==> src/rtl/muldiv_pkg.sv <==
// muldiv_pkg: shared RV32M func3 codes, FSM encoding and op-class helper.
package muldiv_pkg;

    localparam logic [2:0] MD_MUL    = 3'b000;
    localparam logic [2:0] MD_MULH   = 3'b001;
    localparam logic [2:0] MD_MULHSU = 3'b010;
    localparam logic [2:0] MD_MULHU  = 3'b011;
    localparam logic [2:0] MD_DIV    = 3'b100;
    localparam logic [2:0] MD_DIVU   = 3'b101;
    localparam logic [2:0] MD_REM    = 3'b110;
    localparam logic [2:0] MD_REMU   = 3'b111;

    localparam logic [1:0] S_IDLE   = 2'd0;
    localparam logic [1:0] S_CALC   = 2'd1;
    localparam logic [1:0] S_ADJUST = 2'd2;
    localparam logic [1:0] S_DONE   = 2'd3;

    function automatic logic is_div(input logic [2:0] f);
        return f >= MD_DIV;
    endfunction

endpackage

==> src/rtl/muldiv_step.sv <==
// muldiv_step: one radix-2 iteration, shift-add multiply or restoring divide.
module muldiv_step #(
    parameter int XLEN = 32
) (
    input  logic            div_i,
    input  logic [XLEN-1:0] hi_i,
    input  logic [XLEN-1:0] lo_i,
    input  logic [XLEN-1:0] b_i,
    output logic [XLEN-1:0] hi_o,
    output logic [XLEN-1:0] lo_o
);

    logic [XLEN:0] sum;
    logic [XLEN:0] diff;

    // Multiply: {hi,lo} holds partial product over multiplier; divide: remainder over dividend/quotient.
    assign sum  = {1'b0, hi_i} + (lo_i[0] ? {1'b0, b_i} : '0);
    assign diff = {hi_i, lo_i[XLEN-1]} - {1'b0, b_i};

    assign hi_o = div_i ? (diff[XLEN] ? {hi_i[XLEN-2:0], lo_i[XLEN-1]} : diff[XLEN-1:0]) : sum[XLEN:1];
    assign lo_o = div_i ? {lo_i[XLEN-2:0], ~diff[XLEN]} : {sum[0], lo_i[XLEN-1:1]};

endmodule

==> src/rtl/muldiv_unit.sv <==
// muldiv_unit: iterative RV32M multiply/divide with fixed latency, FSM-sequenced.
module muldiv_unit
    import muldiv_pkg::*;
#(
    parameter int XLEN  = 32,
    parameter int CNT_W = 5
) (
    input  logic            clk,
    input  logic            reset,
    input  logic            start,
    input  logic            flush,
    input  logic [2:0]      func3,
    input  logic [XLEN-1:0] op_a,
    input  logic [XLEN-1:0] op_b,
    output logic            busy,
    output logic            done,
    output logic [XLEN-1:0] result
);

    logic [1:0]        state_q, state_d;
    logic [CNT_W-1:0]  cnt_q, cnt_d;
    logic [2*XLEN-1:0] acc_q, acc_d;
    logic [XLEN-1:0]   b_q, b_d, res_q, res_d;
    logic [2:0]        f3_q, f3_d;
    logic              na_q, na_d, nb_q, nb_d;
    logic              a_neg, b_neg, accept;
    logic [XLEN-1:0]   step_hi, step_lo, quot, rem, adj;
    logic [2*XLEN-1:0] prod;

    assign a_neg  = op_a[XLEN-1] & (func3 == MD_MUL || func3 == MD_MULH || func3 == MD_MULHSU ||
                                    func3 == MD_DIV || func3 == MD_REM);
    assign b_neg  = op_b[XLEN-1] & (func3 == MD_MUL || func3 == MD_MULH || func3 == MD_DIV || func3 == MD_REM);
    assign accept = start & (state_q == S_IDLE || state_q == S_DONE);

    muldiv_step #(.XLEN(XLEN)) u_step (
        .div_i (is_div(f3_q)),
        .hi_i  (acc_q[2*XLEN-1:XLEN]),
        .lo_i  (acc_q[XLEN-1:0]),
        .b_i   (b_q),
        .hi_o  (step_hi),
        .lo_o  (step_lo)
    );

    // Divide-by-zero leaves an all-ones quotient that must not be sign-corrected.
    assign prod = (na_q ^ nb_q) ? -acc_q : acc_q;
    assign quot = ((na_q ^ nb_q) && b_q != '0) ? -acc_q[XLEN-1:0] : acc_q[XLEN-1:0];
    assign rem  = na_q ? -acc_q[2*XLEN-1:XLEN] : acc_q[2*XLEN-1:XLEN];
    assign adj  = is_div(f3_q) ? (f3_q[1] ? rem : quot)
                               : (f3_q == MD_MUL ? prod[XLEN-1:0] : prod[2*XLEN-1:XLEN]);

    always_comb begin
        state_d = state_q;
        cnt_d   = cnt_q;
        acc_d   = acc_q;
        b_d     = b_q;
        f3_d    = f3_q;
        na_d    = na_q;
        nb_d    = nb_q;
        res_d   = res_q;
        if (flush) begin
            state_d = S_IDLE;
        end else if (accept) begin
            state_d = S_CALC;
            cnt_d   = CNT_W'(XLEN - 1);
            f3_d    = func3;
            na_d    = a_neg;
            nb_d    = b_neg;
            b_d     = b_neg ? -op_b : op_b;
            acc_d   = {{XLEN{1'b0}}, a_neg ? -op_a : op_a};
        end else if (state_q == S_CALC) begin
            acc_d   = {step_hi, step_lo};
            cnt_d   = cnt_q == '0 ? cnt_q : cnt_q - 1'b1;
            state_d = cnt_q == '0 ? S_ADJUST : S_CALC;
        end else if (state_q == S_ADJUST) begin
            res_d   = adj;
            state_d = S_DONE;
        end else if (state_q == S_DONE) begin
            state_d = S_IDLE;
        end
    end

    always_ff @(posedge clk or posedge reset) begin
        if (reset) begin
            state_q <= S_IDLE;
            cnt_q   <= '0;
            acc_q   <= '0;
            b_q     <= '0;
            f3_q    <= '0;
            na_q    <= 1'b0;
            nb_q    <= 1'b0;
            res_q   <= '0;
        end else begin
            state_q <= state_d;
            cnt_q   <= cnt_d;
            acc_q   <= acc_d;
            b_q     <= b_d;
            f3_q    <= f3_d;
            na_q    <= na_d;
            nb_q    <= nb_d;
            res_q   <= res_d;
        end
    end

    assign busy   = state_q == S_CALC || state_q == S_ADJUST;
    assign done   = state_q == S_DONE;
    assign result = res_q;

endmodule

==> config.mk <==
export PLATFORM = ihp-sg13g2
export DESIGN_NAME = muldiv_unit
export DESIGN_NICKNAME = d
export VERILOG_FILES = /design/src/rtl/muldiv_pkg.sv /design/src/rtl/muldiv_step.sv /design/src/rtl/muldiv_unit.sv
export SDC_FILE = /design/constraint.sdc
export NUM_CORES = 1
export LEC_CHECK = 0
export ABC_AREA = 1
export BUFFER_PORTS_ARGS = -buffer_cell sg13g2_buf_2
export CELL_PAD_IN_SITES_DETAIL_PLACEMENT = 0
export CELL_PAD_IN_SITES_GLOBAL_PLACEMENT = 2
export CORE_MARGIN = 25
export CORE_UTILIZATION = 38
export CTS_CLUSTER_DIAMETER = 150
export CTS_CLUSTER_SIZE = 4
export DETAILED_ROUTE_END_ITERATION = 12
export GPL_ROUTABILITY_DRIVEN = 0
export PLACE_DENSITY = 0.91
export SYNTH_ARGS = -nofsm -noshare
export SYNTH_HDL_FRONTEND = slang
export SYNTH_SLANG_ARGS = --single-unit
==> constraint.sdc <==
create_clock -name clk -period 3.7 [get_ports clk]
set_input_delay 0.37 -clock clk [delete_from_list [all_inputs] [get_ports clk]]
set_output_delay 0.37 -clock clk [all_outputs]
set_load 0.05 [all_outputs]
* Word-level counts from Yosys, hierarchy flattened
Index checks and enable logic that the tools add are counted.
** Storage, ports and cells
- Register bits after elaboration :: 140
- Bits of input ports :: 71
- Output and inout port bits :: 34
- Logic and storage cells :: 76
** Operators by class
- Add/sub/neg operators :: 8
- $lt $le $gt $ge :: 1
- Eq/ne operators :: 8
- Multiplexer cells :: 23
- Bitwise operators :: 8
- Reduce and logical (&&, ||, !) cells :: 20
** Operator list (count)
- $mux 32 :: 11
- $mux 64 :: 3
- $neg 32->32 :: 4
- $neg 64->64 :: 1
- $add 32x33->33 :: 1
- $sub 33x32->33 :: 1
- $reduce_bool 32->1 :: 1
- $mux 5 :: 3
- $mux 2 :: 6
- $logic_or 1x1->1 :: 8
- $eq 3x3->1 const B :: 2
- $logic_not 3->1 :: 2
- $logic_not 5->1 :: 1
- $reduce_bool 5->1 :: 1
- $sub 5x1->5 const B :: 1
- $eq 2x2->1 const B :: 2
- $not 1->1 :: 4
- $reduce_and 2->1 :: 2
- $reduce_and 4->1 :: 1
- $and 1x1->1 :: 3
- $eq 3x1->1 const B :: 1
- $eq 3x2->1 const B :: 1
- $ge 3x3->1 const B :: 1
- $reduce_and 3->1 :: 1
- 6 further kinds :: 6

* Logic depth before layout (Yosys ltp)
Gate-level depths: netlist of the first run.
- Word-level depth :: 8
- Depth in mapped cells :: 44
- Mapped depth without buffers :: 41

* Hierarchy
From an unflattened synthesis of the first run, not the netlist that was laid out.
** Unflattened totals
- Cell total of the unflattened synthesis :: 2378
- Area, all modules :: 26228.4 µm²
** By module, submodules not included
- muldiv_unit :: times used 1, cells each 1533, area an instance 18762.6 µm²
- muldiv_step :: times used 1, cells each 845, area an instance 7465.9 µm²

* Worst setup path after synthesis of the first run
Ideal clock, no wire load.
- Kind :: reg2reg
- Start point :: reg acc_q[0]
- End point :: reg res_q[10] (netlist: result[10])
- Data arrival time :: 2.954 ns
- Required time :: 3.570 ns
- Path slack :: 0.616 ns
- Cell stages (with the launch flop) :: 39
- Buffers on the path :: 3
- Period minus slack after synthesis :: 3.084 ns
- Path through :: dfrbpq_1 -> buf_16 -> nor2_2 -> nand2_2 -> nor2_2 -> inv_2 -> nor2_2 -> inv_2 -> nor3_2 -> nand2_2 -> nor3_2 -> nand2_2 -> nor2_2 -> nand2_2 -> nor3_2 -> nand2_2 -> nor2_2 -> nand2_2 -> (+3 left out) -> nand2_2 -> nor2_2 -> nand2_2 -> nor2_2 -> nand2_2 -> nor2_2 -> nand2_2 -> nor2_2 -> nand2_2 -> nor2_2 -> nand2_2 -> buf_8 -> buf_4 -> o21ai_1 -> xnor2_1 -> o21ai_1 -> nand3_1 -> o21ai_1
** On the way
- Cells in the longest elaborated chain, start to end :: 4
- Elaborated cells between the ends (all ways) :: 7
- Those cells by class :: add/sub (2); mux (5)
** RTL lines
- from (decl) :: RTL line muldiv_unit.sv:22 : logic [2*XLEN-1:0] acc_q, acc_d;
- from (signal assigned) :: RTL line muldiv_unit.sv:86 : acc_q <= '0;
- from (signal assigned) :: RTL line muldiv_unit.sv:95 : acc_q <= acc_d;
- $neg 64->64 / $neg 32->32 (equally long branches) :: RTL line muldiv_unit.sv:45, muldiv_unit.sv:46
- $mux 64 / $mux 32 (equally long branches) :: RTL line muldiv_unit.sv:45, muldiv_unit.sv:46
- $mux 32 (on tied branches) :: RTL line muldiv_unit.sv:49, muldiv_unit.sv:48
- $mux 32 (*) :: RTL line muldiv_unit.sv:48 : assign adj = is_div(f3_q) ? (f3_q[1] ? rem : quot)
- to (signal assigned) :: RTL line muldiv_unit.sv:100 : res_q <= res_d;
- to (decl) :: RTL line muldiv_unit.sv:23 : logic [XLEN-1:0] b_q, b_d, res_q, res_d;
Every way passes the cells marked *; elsewhere a longest branch is shown, timed or not.
A chain may end at the register's enable or synchronous reset.

* Final worst setup path of the first run
- Start point :: reg acc_q[1]
- End point :: reg res_q[21] (netlist: result[21])
The elaborated chain is that of the path after synthesis.

==> impl_results.md, run 1 <==
- Clock transition at path regs: 30 ps
- Vias: 14.8k
- CP peak stage delay: 210 ps
- Final std cells w/o fill: 2463
- CP startpoint: acc_q[1]
- # rows: 68
- Sink Count: 140
- DR WL Metal4: 1190 um
- Max-cap violation count: 0
- Metal3 wire length: 31100 um
- Avg Synthesized Cell Area: 11.5 um2
- Net count reported at finish: 2524
- Crit path required time: 3940 ps
- Startpoint types: flip-flop
- Main synth FF type: dfrbpq_1
- Placed Area: 26300 um2
- Total GRT Usage: 0.0819
- Final Setup Violations: 0
- Pre-CTS setup slack: 125 ps
- CP top delay family: simple AND/OR/NAND/NOR gates
- Worst-margin pin slew: 578 ps
- Tcrit/Tclk final: 0.927
- Reg2reg path depth: 36
- Num CTS Buffers: 49
- Die area: 97400 um2
- Post-synth top area share: 0.263
- Setup Crit Path Kind: reg -> reg
- Top cells by area, synth: dfrbpq_1, a21oi_1, o21ai_1, nand2_1, xnor2_1
- Total wire length: 61900 um
- Top Layer Used: Metal4
- Yosys cell types: 36
- CTS tree: done
- Post-detail-place hpwl: 50900 um
- Crit Path Max Fanout: 8
- Cells after Synth: 2268
- F_max: 0.292 GHz
- Crit path depth: 36
- Cell taking the most area after synthesis: dfrbpq_1
- WL/cell: 25.2 um
- GR Overflow Total: 0
- Min-Delay Startpoint: flush
- Peak VDD IR: 0.00885 V
- DP Cell Count: 2376
- Violated checks: max-fanout violations
- Number of diodes: 0
- WHS Path Cells: 2
- Leakage: 2540 nW
- FF-to-FF Start: acc_q[1]
- Worst Hold Class: in -> reg
- Top cells by count, synth: nand2_1, a21oi_1, o21ai_1
- Synthesized Nets: 2339
- Multi-input logic area: 15500 um2
- Finished Cell Area: 28100 um2
- Slowest stage cell on the critical path: dfrbpq_2
- #FFs+latches synth: 140
- RR Endpoint: result[21]
- I/O Buffers: 104
- Die Y: 312 um
- # fillers: 4424
- Buffer and inverter count on the worst path: 3
- Setup ws final: 271 ps
- Hold WS: 133 ps
- # Taps: 0
- Max Buffers Root-to-Sink: 3
- Core Region: 67100 um2
- Max-slew violations: 0
- Starting Density: 0.389
- YS warnings: 1
- Largest net degree at the start of global routing: 17
- Outcome: finished, violations left
- Max-fanout violation count: 1
- Metal2 WL: 29700 um
- Fraction of layout cells with a size suffix above 1: 0.114
- Final antenna-violating net count: 0
- Final Hold Viols: 0
- Die outline width: 312 um
- Layout area overhead: 7.82%
- Skew-Pair Late Insertion Delay: 380 ps
- CP Capture Type: flip-flop
- Post-synthesis sequential area ratio: 0.263
- Ports: 105
- Setup Skew: 10.6 ps
- Cell with the most instances after synthesis: nand2_1
- WP data arrival: 3670 ps
- CTS root buf: buf_8
- Reg2Reg Setup Slack: 270 ps
- Fin crit period: 3430 ps
- H-tree Lvls: 5
- CTS Hold Bufs: 0
- FF/Latch Area: 6870 um2
- Final core occ: 0.419
- Max-slew headroom at the worst pin: 0.770
- # DRC: 0
- Vias per cell: 6.02
- WHS Endpoint: state_q[0]
- Global-route wire length before repair: 95400 um
- Initial drt markers: 742
- P per Cell Area: 290 nW/um2
- First-pass detailed-route iteration total: 5
- Most frequent CP cell: nand2_2
- Netlist Area Pre-Place: 26100 um2
- RSZ-0062 raised after global routing: yes
- Initial antenna violation count: 0
- Vias in the first global route: 15.0k
## registers in the layout, summed over array words and instances, names as in the netlist
signal,count
na_q,1
state_q,2
b_q,32
nb_q,1
f3_q,3
acc_q,64
cnt_q,5
result,32
## per-layer routing
| metal | up-vias | global-route usage |
|---|---|---|
| Metal5 | - | 0 |
| Metal3 | 223 | 0.151 |
| Metal2 | 6701 | 0.179 |
| Metal4 | 0 | 0.000261 |
| Metal1 | 7897 | - |
## cells by family (layout without fill, tap and decap cells)
| family | count (synthesis) | after routing | share of synthesized area |
|---|---|---|---|
| and+or+nand+nor | 936 | 936 | 0.305 |
| AOI/OAI and AO/OA | 612 | 612 | 0.219 |
| buffers and inverters | 452 | 647 | 0.142 |
| DFF | 140 | 140 | 0.263 |
| xor gates and xnor gates | 127 | 127 | 0.0707 |
| muxes | 1 | 1 | 0.000695 |
## through the flow
step	setup TNS, ps	total power [W]
4_1_cts	0	0.00808
5_1_grt	-181	0.00871
6_report	0	0.00815
3_5_place_dp	0	0.00616
2_1_floorplan	0	0.00556
3_3_place_gp	0	0.00612
## cell usage in the layout, fill, tap and decap left out, types with 10 or more instances in the layout
master,count
buf_16,16
inv_2,20
nand3_1,152
inv_1,249
nand2b_1,67
o21ai_1,274
nand4_1,10
xor2_1,17
nand3b_1,32
buf_1,202
dfrbpq_1,133
nor3_1,65
nor2_2,23
a21oi_1,279
a21o_1,14
nand2_2,38
nor2b_1,25
buf_2,110
xnor2_1,110
a22oi_1,39
nand2_1,294
buf_8,37
nor4_1,11
nor2_1,197
## how the worst max path moves through the flow
stage                       endpoint  slack (ps)
after floorplan           result[10]         620
after CTS                  result[9]         100
after detailed placement   result[9]         120
after global routing       result[9]         -40
final                     result[21]         270
after global placement     result[9]         220
## where the power goes
group	internal [W]	switching [W]	total, W
Clock	0.00129	0.000600	0.00189
Sequential	0.00243	0.000335	0.00276
Combinational	0.00128	0.00221	0.00349
## layout make-up
cell class | count | area share
Multi-Input combinational cell | 1676 | 0.552
Sequential cell | 140 | 0.244
Timing Repair Buffer | 320 | 0.0930
Inverter | 266 | 0.0545
Clock buffer | 49 | 0.0535
Clock inverter | 12 | 0.00232
## what timing repair did
| item | CTS | global route |
|---|---|---|
| endpoints found under the setup margin | 0 | 63 |
| setup buffers | 0 | 26 |
| gates resized for setup | 0 | 21 |
No activity file was read; power rests on OpenSTA's default activity.
==> run 2: changes to the inputs <==
--- a/config.mk
+++ b/config.mk
@@ -16,6 +16,8 @@
 export DETAILED_ROUTE_END_ITERATION = 12
 export GPL_ROUTABILITY_DRIVEN = 0
 export PLACE_DENSITY = 0.91
+export SETUP_SLACK_MARGIN = 0.5
+export SLEW_MARGIN = 20
 export SYNTH_ARGS = -nofsm -noshare
 export SYNTH_HDL_FRONTEND = slang
 export SYNTH_SLANG_ARGS = --single-unit
==> run 2 against run 1 <==
  * The flow finishes with violations (max-fanout violations, negative setup slack)
  * Via count is 5.5% higher
  * Critical path depth increased by 12
  * Routed wire length up 5.3%
  * Global-route usage grew 0.29 points
  * Non-clock buffer count grew 156
  * Utilization rose by 3.0 points
  * Die area stayed put
  * First-iteration DRC count is 12% higher
  * Worst hold slack got worse by 3.1 ps
  * Clock power is essentially flat
  * Count of clock-buffer cells in the layout is the same
==> impl_results.md, run 2 (synthesis gave the netlist of run 1 again) <==
- Setup ws final: -77.5 ps (-349 ps)
- Max-fanout violation count: 1 (unchanged)
- CTS tree: done
- Final std cells w/o fill: 2619 (+6.3%)
- Fin crit period: 3780 ps (+349 ps)
- Most frequent cells in the layout: buf_1, o21ai_1, a21oi_1
- Outcome: finished, violations left
- Total GRT Usage: 0.0848 (+0.00292)
- Number of diodes: 0 (unchanged)
- # DRC: 0 (unchanged)
- Startpoint types: flip-flop
- GR Overflow Total: 0 (unchanged)
- Final Setup Violations: 1 (+1)
- Leakage: 2450 nW (-3.6%)
- Core Region: 67100 um2 (unchanged)
- Setup Skew: 11.6 ps (+1.06 ps)
- Max-slew headroom at the worst pin: 0.770 (about the same)
- Net count reported at finish: 2680 (+6.2%)
- Worst Hold Class: in -> reg
- Die Y: 312 um (unchanged)
- Hold WS: 130 ps (-3.09 ps)
- # rows: 68 (unchanged)
- P per Cell Area: 282 nW/um2 (-2.5%)
- Starting Density: 0.389 (unchanged)
- Pre-CTS setup slack: 125 ps (unchanged)
- DP Cell Count: 2376 (unchanged)
- Die area: 97400 um2 (unchanged)
- Initial drt markers: 832 (+12%)
- Global-route wire length before repair: 99100 um (+3.8%)
- Post-detail-place hpwl: 50900 um (unchanged)
- Skew-Pair Late Insertion Delay: 380 ps (about the same)
- Max Buffers Root-to-Sink: 3 (unchanged)
- CTS root buf: buf_8
- WL/cell: 24.9 um (-1.0%)
- Fraction of layout cells with a size suffix above 1: 0.164 (+0.0493)
- Sink Count: 140 (unchanged)
- Most common cell after layout, fill and taps aside: buf_1
- Largest register FFs: 64 (unchanged)
- Top reg by flops: acc_q
- Crit Path Max Fanout: 2 (-6)
- Max-slew violations: 0 (unchanged)
- Most frequent CP cell: buf_1
- Peak VDD IR: 0.00749 V (-15%)
- Violated checks: max-fanout violations, negative setup slack
- Final antenna-violating net count: 0 (unchanged)
- Setup Crit Path Kind: reg -> reg
- Ports: 105 (unchanged)
- RSZ-0062 raised after global routing: yes
- Power Total: 0.00852 W (+4.5%)
- Layout area overhead: 15.6%
- Die outline width: 312 um (unchanged)
- Clock transition at path regs: 20 ps (about the same)
- Vias in the first global route: 15.5k (+3.5%)
- CP Capture Type: flip-flop
- Tcrit/Tclk final: 1.02 (+0.0943)
- Num CTS Buffers: 49 (unchanged)
- Slowest stage cell on the critical path: dfrbpq_1
- Largest net degree at the start of global routing: 17 (unchanged)
- I/O Buffers: 104 (unchanged)
- First-pass detailed-route iteration total: 5 (unchanged)
- Vias per cell: 5.97 (-0.74%)
- Max-cap violation count: 0 (unchanged)
- H-tree Lvls: 5 (unchanged)
- Vias: 15.6k (+5.5%)
- WP data arrival: 4020 ps (+350 ps)
- F_max: 0.265 GHz (-9.2%)
- Initial antenna violation count: 0 (unchanged)
- Total wire length: 65200 um (+5.3%)
- CP peak stage delay: 180 ps (-30 ps)
- Final core occ: 0.449 (+0.0304)
- Worst-margin pin slew: 577 ps (-1.23 ps)
- # Taps: 0 (unchanged)
- Final Hold Viols: 0 (unchanged)
- Crit path required time: 3950 ps (about the same)
[run 2: path summary, 6_finish.rpt]
check / start / to / slack [ps] / cells after the start
min in group asynchronous: reset / result[16] / 490 / 2
worst min register to register: result[2] / result[2] / 300 / 2
max in group asynchronous: reset / acc_q[37] / 2350 / 6
worst max register to register: acc_q[0] / result[10] / -80 / 48
worst max-delay path: acc_q[0] / result[10] / -80 / 48
worst min-delay path: flush / state_q[0] / 130 / 2
[run 2: routing by layer]
layer | vias to the layer above | wire, um | global-route usage
Metal3 | 321 | 31700 | 0.153
Metal2 | 7114 | 31800 | 0.189
Metal1 | 8204 | - | -
Metal4 | 4 | 1750 | 0.000261
Metal5 | - | 38 | 0
[run 2: critical path: cells and delay by family, from the launching register on]
family          cells  cell delay (ps)
compound gates      2              130
xor+xnor            1              100
buf+inv            36             2510
flops               1              180
simple gates        9              720
[run 2: report_power, final]
group	internal (W)	switching, W
clock network	0.00129	0.000606
registers	0.00243	0.000340
logic	0.00150	0.00235
total	0.00522	0.00329
[run 2: through the flow]
stage                     area (um2)  setup TNS [ps]
after floorplan                26100               0
after global placement         26300               0
after detailed placement       26300               0
after CTS                      29000               0
after global routing           30200            -432
final                          30200           -77.5
[run 2: cell type report]
class	count	area, um2
Fill cell	4304	37000
Multi-Input combinational cell	1676	15900
Clock inverter	12	65.3
Sequential cell	140	6870
Timing Repair Buffer	476	4260
Clock buffer	49	1500
Inverter	266	1550
[run 2: what timing repair did]
action                                  CTS  global route
gates resized for setup                  34           161
setup buffers                           136            46
endpoints found under the setup margin   65            69
pin swaps                                27            60
hold buffers                              0             0
==> run 3: changes to the inputs <==
--- a/config.mk
+++ b/config.mk
@@ -5,12 +5,11 @@
 export SDC_FILE = /design/constraint.sdc
 export NUM_CORES = 1
 export LEC_CHECK = 0
-export ABC_AREA = 1
 export BUFFER_PORTS_ARGS = -buffer_cell sg13g2_buf_2
 export CELL_PAD_IN_SITES_DETAIL_PLACEMENT = 0
 export CELL_PAD_IN_SITES_GLOBAL_PLACEMENT = 2
 export CORE_MARGIN = 25
-export CORE_UTILIZATION = 38
+export CORE_UTILIZATION = 39
 export CTS_CLUSTER_DIAMETER = 150
 export CTS_CLUSTER_SIZE = 4
 export DETAILED_ROUTE_END_ITERATION = 12
==> run 3 against run 2 <==
  * The run ends with max-fanout violations unresolved
  * Critical path depth down 30
  * Non-clock buffer count down 107
  * Synthesized cell count up 7.3%
  * Clock skew down 1.0 ps
  * Total power up 16%
  * First-iteration DRC count up 48%
==> impl_results.md, run 3 <==
- Vias per cell: 6.58 (+10%)
- Cells after Synth: 2434 (+7.3%)
- Initial drt markers: 1233 (+48%)
- Max-cap violation count: 0 (unchanged)
- Final Hold Viols: 0 (unchanged)
- WP data arrival: 3260 ps (-760 ps)
- Crit path required time: 3950 ps (about the same)
- Crit Path Max Fanout: 8 (+6)
- Peak VDD IR: 0.00908 V (+21%)
- Startpoint types: flip-flop
- Setup TNS: 0 ps (+77.5 ps)
- Max-slew violations: 0 (unchanged)
- Leakage: 2770 nW (+13%)
- Setup ws final: 683 ps (+760 ps)
- Pre-CTS setup slack: 518 ps (+393 ps)
- Main synth FF type: dfrbpq_1
- Post-detail-place hpwl: 59400 um (+17%)
- Largest net degree at the start of global routing: 17 (unchanged)
- Skew-Pair Late Insertion Delay: 380 ps (about the same)
- Cell with the most instances after synthesis: nor2_1
- Worst-margin pin slew: 743 ps (+166 ps)
- RSZ-0062 raised after global routing: no
- Top cells by count, synth: nor2_1, nand2_1, a21oi_1
- Final Setup Violations: 0 (-1)
- Reg2reg path depth: 18 (-63%)
- H-tree Lvls: 5 (unchanged)
- WHS Path Cells: 3 (+1)
- #FFs+latches synth: 140 (unchanged)
- FF-to-FF Start: b_q[1]
- Total GRT Usage: 0.0922 (+0.00736)
- Most frequent cells in the layout: nor2_1, nand2_1, a21oi_1
- # DRC: 0 (unchanged)
- Number of diodes: 0 (unchanged)
- FF/Latch Area: 6860 um2 (-0.18%)
- Avg Synthesized Cell Area: 11.9 um2 (+3.7%)
- # rows: 71 (+4.4%)
- YS warnings: 1 (unchanged)
- Total wire length: 73900 um (+13%)
- CTS root buf: buf_8
- Min-Delay Startpoint: func3[2]
- Fraction of layout cells with a size suffix above 1: 0.0820 (-0.0818)
- Most common cell after layout, fill and taps aside: nor2_1
- Die Y: 323 um (+3.5%)
- Fin crit period: 3020 ps (-760 ps)
- RR Endpoint: acc_q[48]
- CTS Hold Bufs: 0 (unchanged)
- Post-synth top area share: 0.236 (-0.0267)
- I/O Buffers: 104 (unchanged)
- # Taps: 0 (unchanged)
- Final antenna-violating net count: 0 (unchanged)
- GR Overflow Total: 0 (unchanged)
- Starting Density: 0.397 (+0.00879)
- Num CTS Buffers: 49 (unchanged)
- Violated checks: max-fanout violations
- Vias: 16.8k (+7.7%)
- Reg2Reg Setup Slack: 680 ps (+760 ps)
- WL/cell: 28.9 um (+16%)
- Sink Count: 140 (unchanged)
- Post-synthesis sequential area ratio: 0.236 (-0.0267)
- DR WL Metal4: 4410 um (+150%)
- Max Buffers Root-to-Sink: 3 (unchanged)
- Die outline width: 323 um (+3.5%)
- First-pass detailed-route iteration total: 5 (unchanged)
- Outcome: finished, violations left
- Die area: 104000 um2 (+7.1%)
- Synthesized Nets: 2505 (+7.1%)
- Netlist Area Pre-Place: 29000 um2 (+11%)
- CTS tree: done
- Metal3 wire length: 30700 um (-2.9%)
- Max-fanout violation count: 1 (unchanged)
- Yosys cell types: 40 (+11%)
- F_max: 0.331 GHz (+25%)
- CP Capture Type: flip-flop
- Vias in the first global route: 16.4k (+5.4%)
- Largest register FFs: 64 (unchanged)
- P per Cell Area: 322 nW/um2 (+14%)
- Setup Crit Path Kind: reg -> reg
- Metal2 WL: 38600 um (+22%)
- WHS Endpoint: f3_q[2]
- Ports: 105 (unchanged)
- Cell taking the most area after synthesis: dfrbpq_1
- Clock transition at path regs: 30 ps (about the same)
- Multi-input logic area: 18900 um2 (+19%)
- Layout area overhead: 5.98%
- Worst Hold Class: in -> reg
- Top cells by area, synth: dfrbpq_1, xnor2_1, a21oi_1, o21ai_1, nor2_1
- Initial antenna violation count: 0 (unchanged)
- Max-slew headroom at the worst pin: 0.704 (-0.0662)
- # fillers: 4711 (+9.5%)
- Tcrit/Tclk final: 0.816 (-0.205)
- Core Region: 73000 um2 (+8.8%)
- Top reg by flops: acc_q
- Setup Skew: 10.6 ps (-1.05 ps)
- Global-route wire length before repair: 113000 um (+14%)
- Net count reported at finish: 2623 (-2.1%)
==> run 3: final cells by class <==
| type | count | share of cell area |
|---|---|---|
| inverters | 94 | 0.0172 |
| clock inverters | 12 | 0.00212 |
| multi-input cells | 1898 | 0.614 |
| repair buffers | 369 | 0.0945 |
| flip-flops and latches | 140 | 0.223 |
| clock buffers | 49 | 0.0489 |
==> run 3: metal layers <==
metal   vias up  GRT usage  part of all wire
Metal1     8466          -                 -
Metal2     7794      0.235              0.52
Metal3      567      0.138              0.42
Metal4       19    0.00537             0.060
Metal5        -   0.000430            0.0023
==> run 3: timing repair <==
| action | CTS | global route |
|---|---|---|
| setup buffers | 0 | 21 |
| gates resized for setup | 0 | 8 |
| setup endpoints to repair | 0 | 44 |
==> run 3: critical path, cell delays in order, from the launching register on <==
cell,delay (ps)
dfrbpq_1,270
nor2b_1,160
a21oi_2,60
a221oi_1,140
buf_2,130
a221oi_1,100
a21o_2,170
a22oi_1,220
a221oi_1,150
buf_2,130
a22oi_1,160
buf_1,170
nand4_1,180
nand4_1,100
mux2_1,240
buf_2,200
nand3_1,120
xnor2_1,120
o21ai_1,90
==> run 3: kinds of logic after synthesis <==
logic type | after synthesis | share of synthesized area
buffers and inverters | 396 | 0.114
DFF | 140 | 0.236
AOI/OAI and AO/OA | 635 | 0.213
xor gates and xnor gates | 282 | 0.141
muxes | 23 | 0.0144
and+or+nand+nor | 958 | 0.282
==> run 3: worst max path at each step <==
stage | to | slack (ps) | startpoint | depth (start not counted)
6_report | acc_q[48] | 680 | b_q[1] | 18
5_1_grt | acc_q[48] | 460 | acc_q[36] | 16
4_1_cts | acc_q[47] | 520 | b_q[1] | 16
3_5_place_dp | acc_q[48] | 520 | acc_q[35] | 16
3_3_place_gp | acc_q[47] | 630 | b_q[3] | 16
2_1_floorplan | acc_q[0] | 730 | reset | 1
==> run 3: metrics by stage <==
step | hold WS [ps] | power [W] | utilization | area, um2 | std cells
after floorplan | 271 | 0.00686 | - | 29000 | 2434
after global placement | 282 | 0.00776 | 0.397 | 29000 | 2480
after detailed placement | 297 | 0.00782 | 0.397 | 29000 | 2480
after CTS | 129 | 0.00977 | 0.418 | 30500 | 2541
after global routing | 123 | 0.0106 | 0.421 | 30800 | 2562
final | 175 | 0.00990 | 0.421 | 30800 | 2562
==> run 3: where the power goes <==
group          total, W  switching (W)  internal [W]
clock network   0.00192       0.000624       0.00129
logic           0.00495        0.00308       0.00187
registers       0.00303       0.000442       0.00259
total           0.00990        0.00415       0.00575
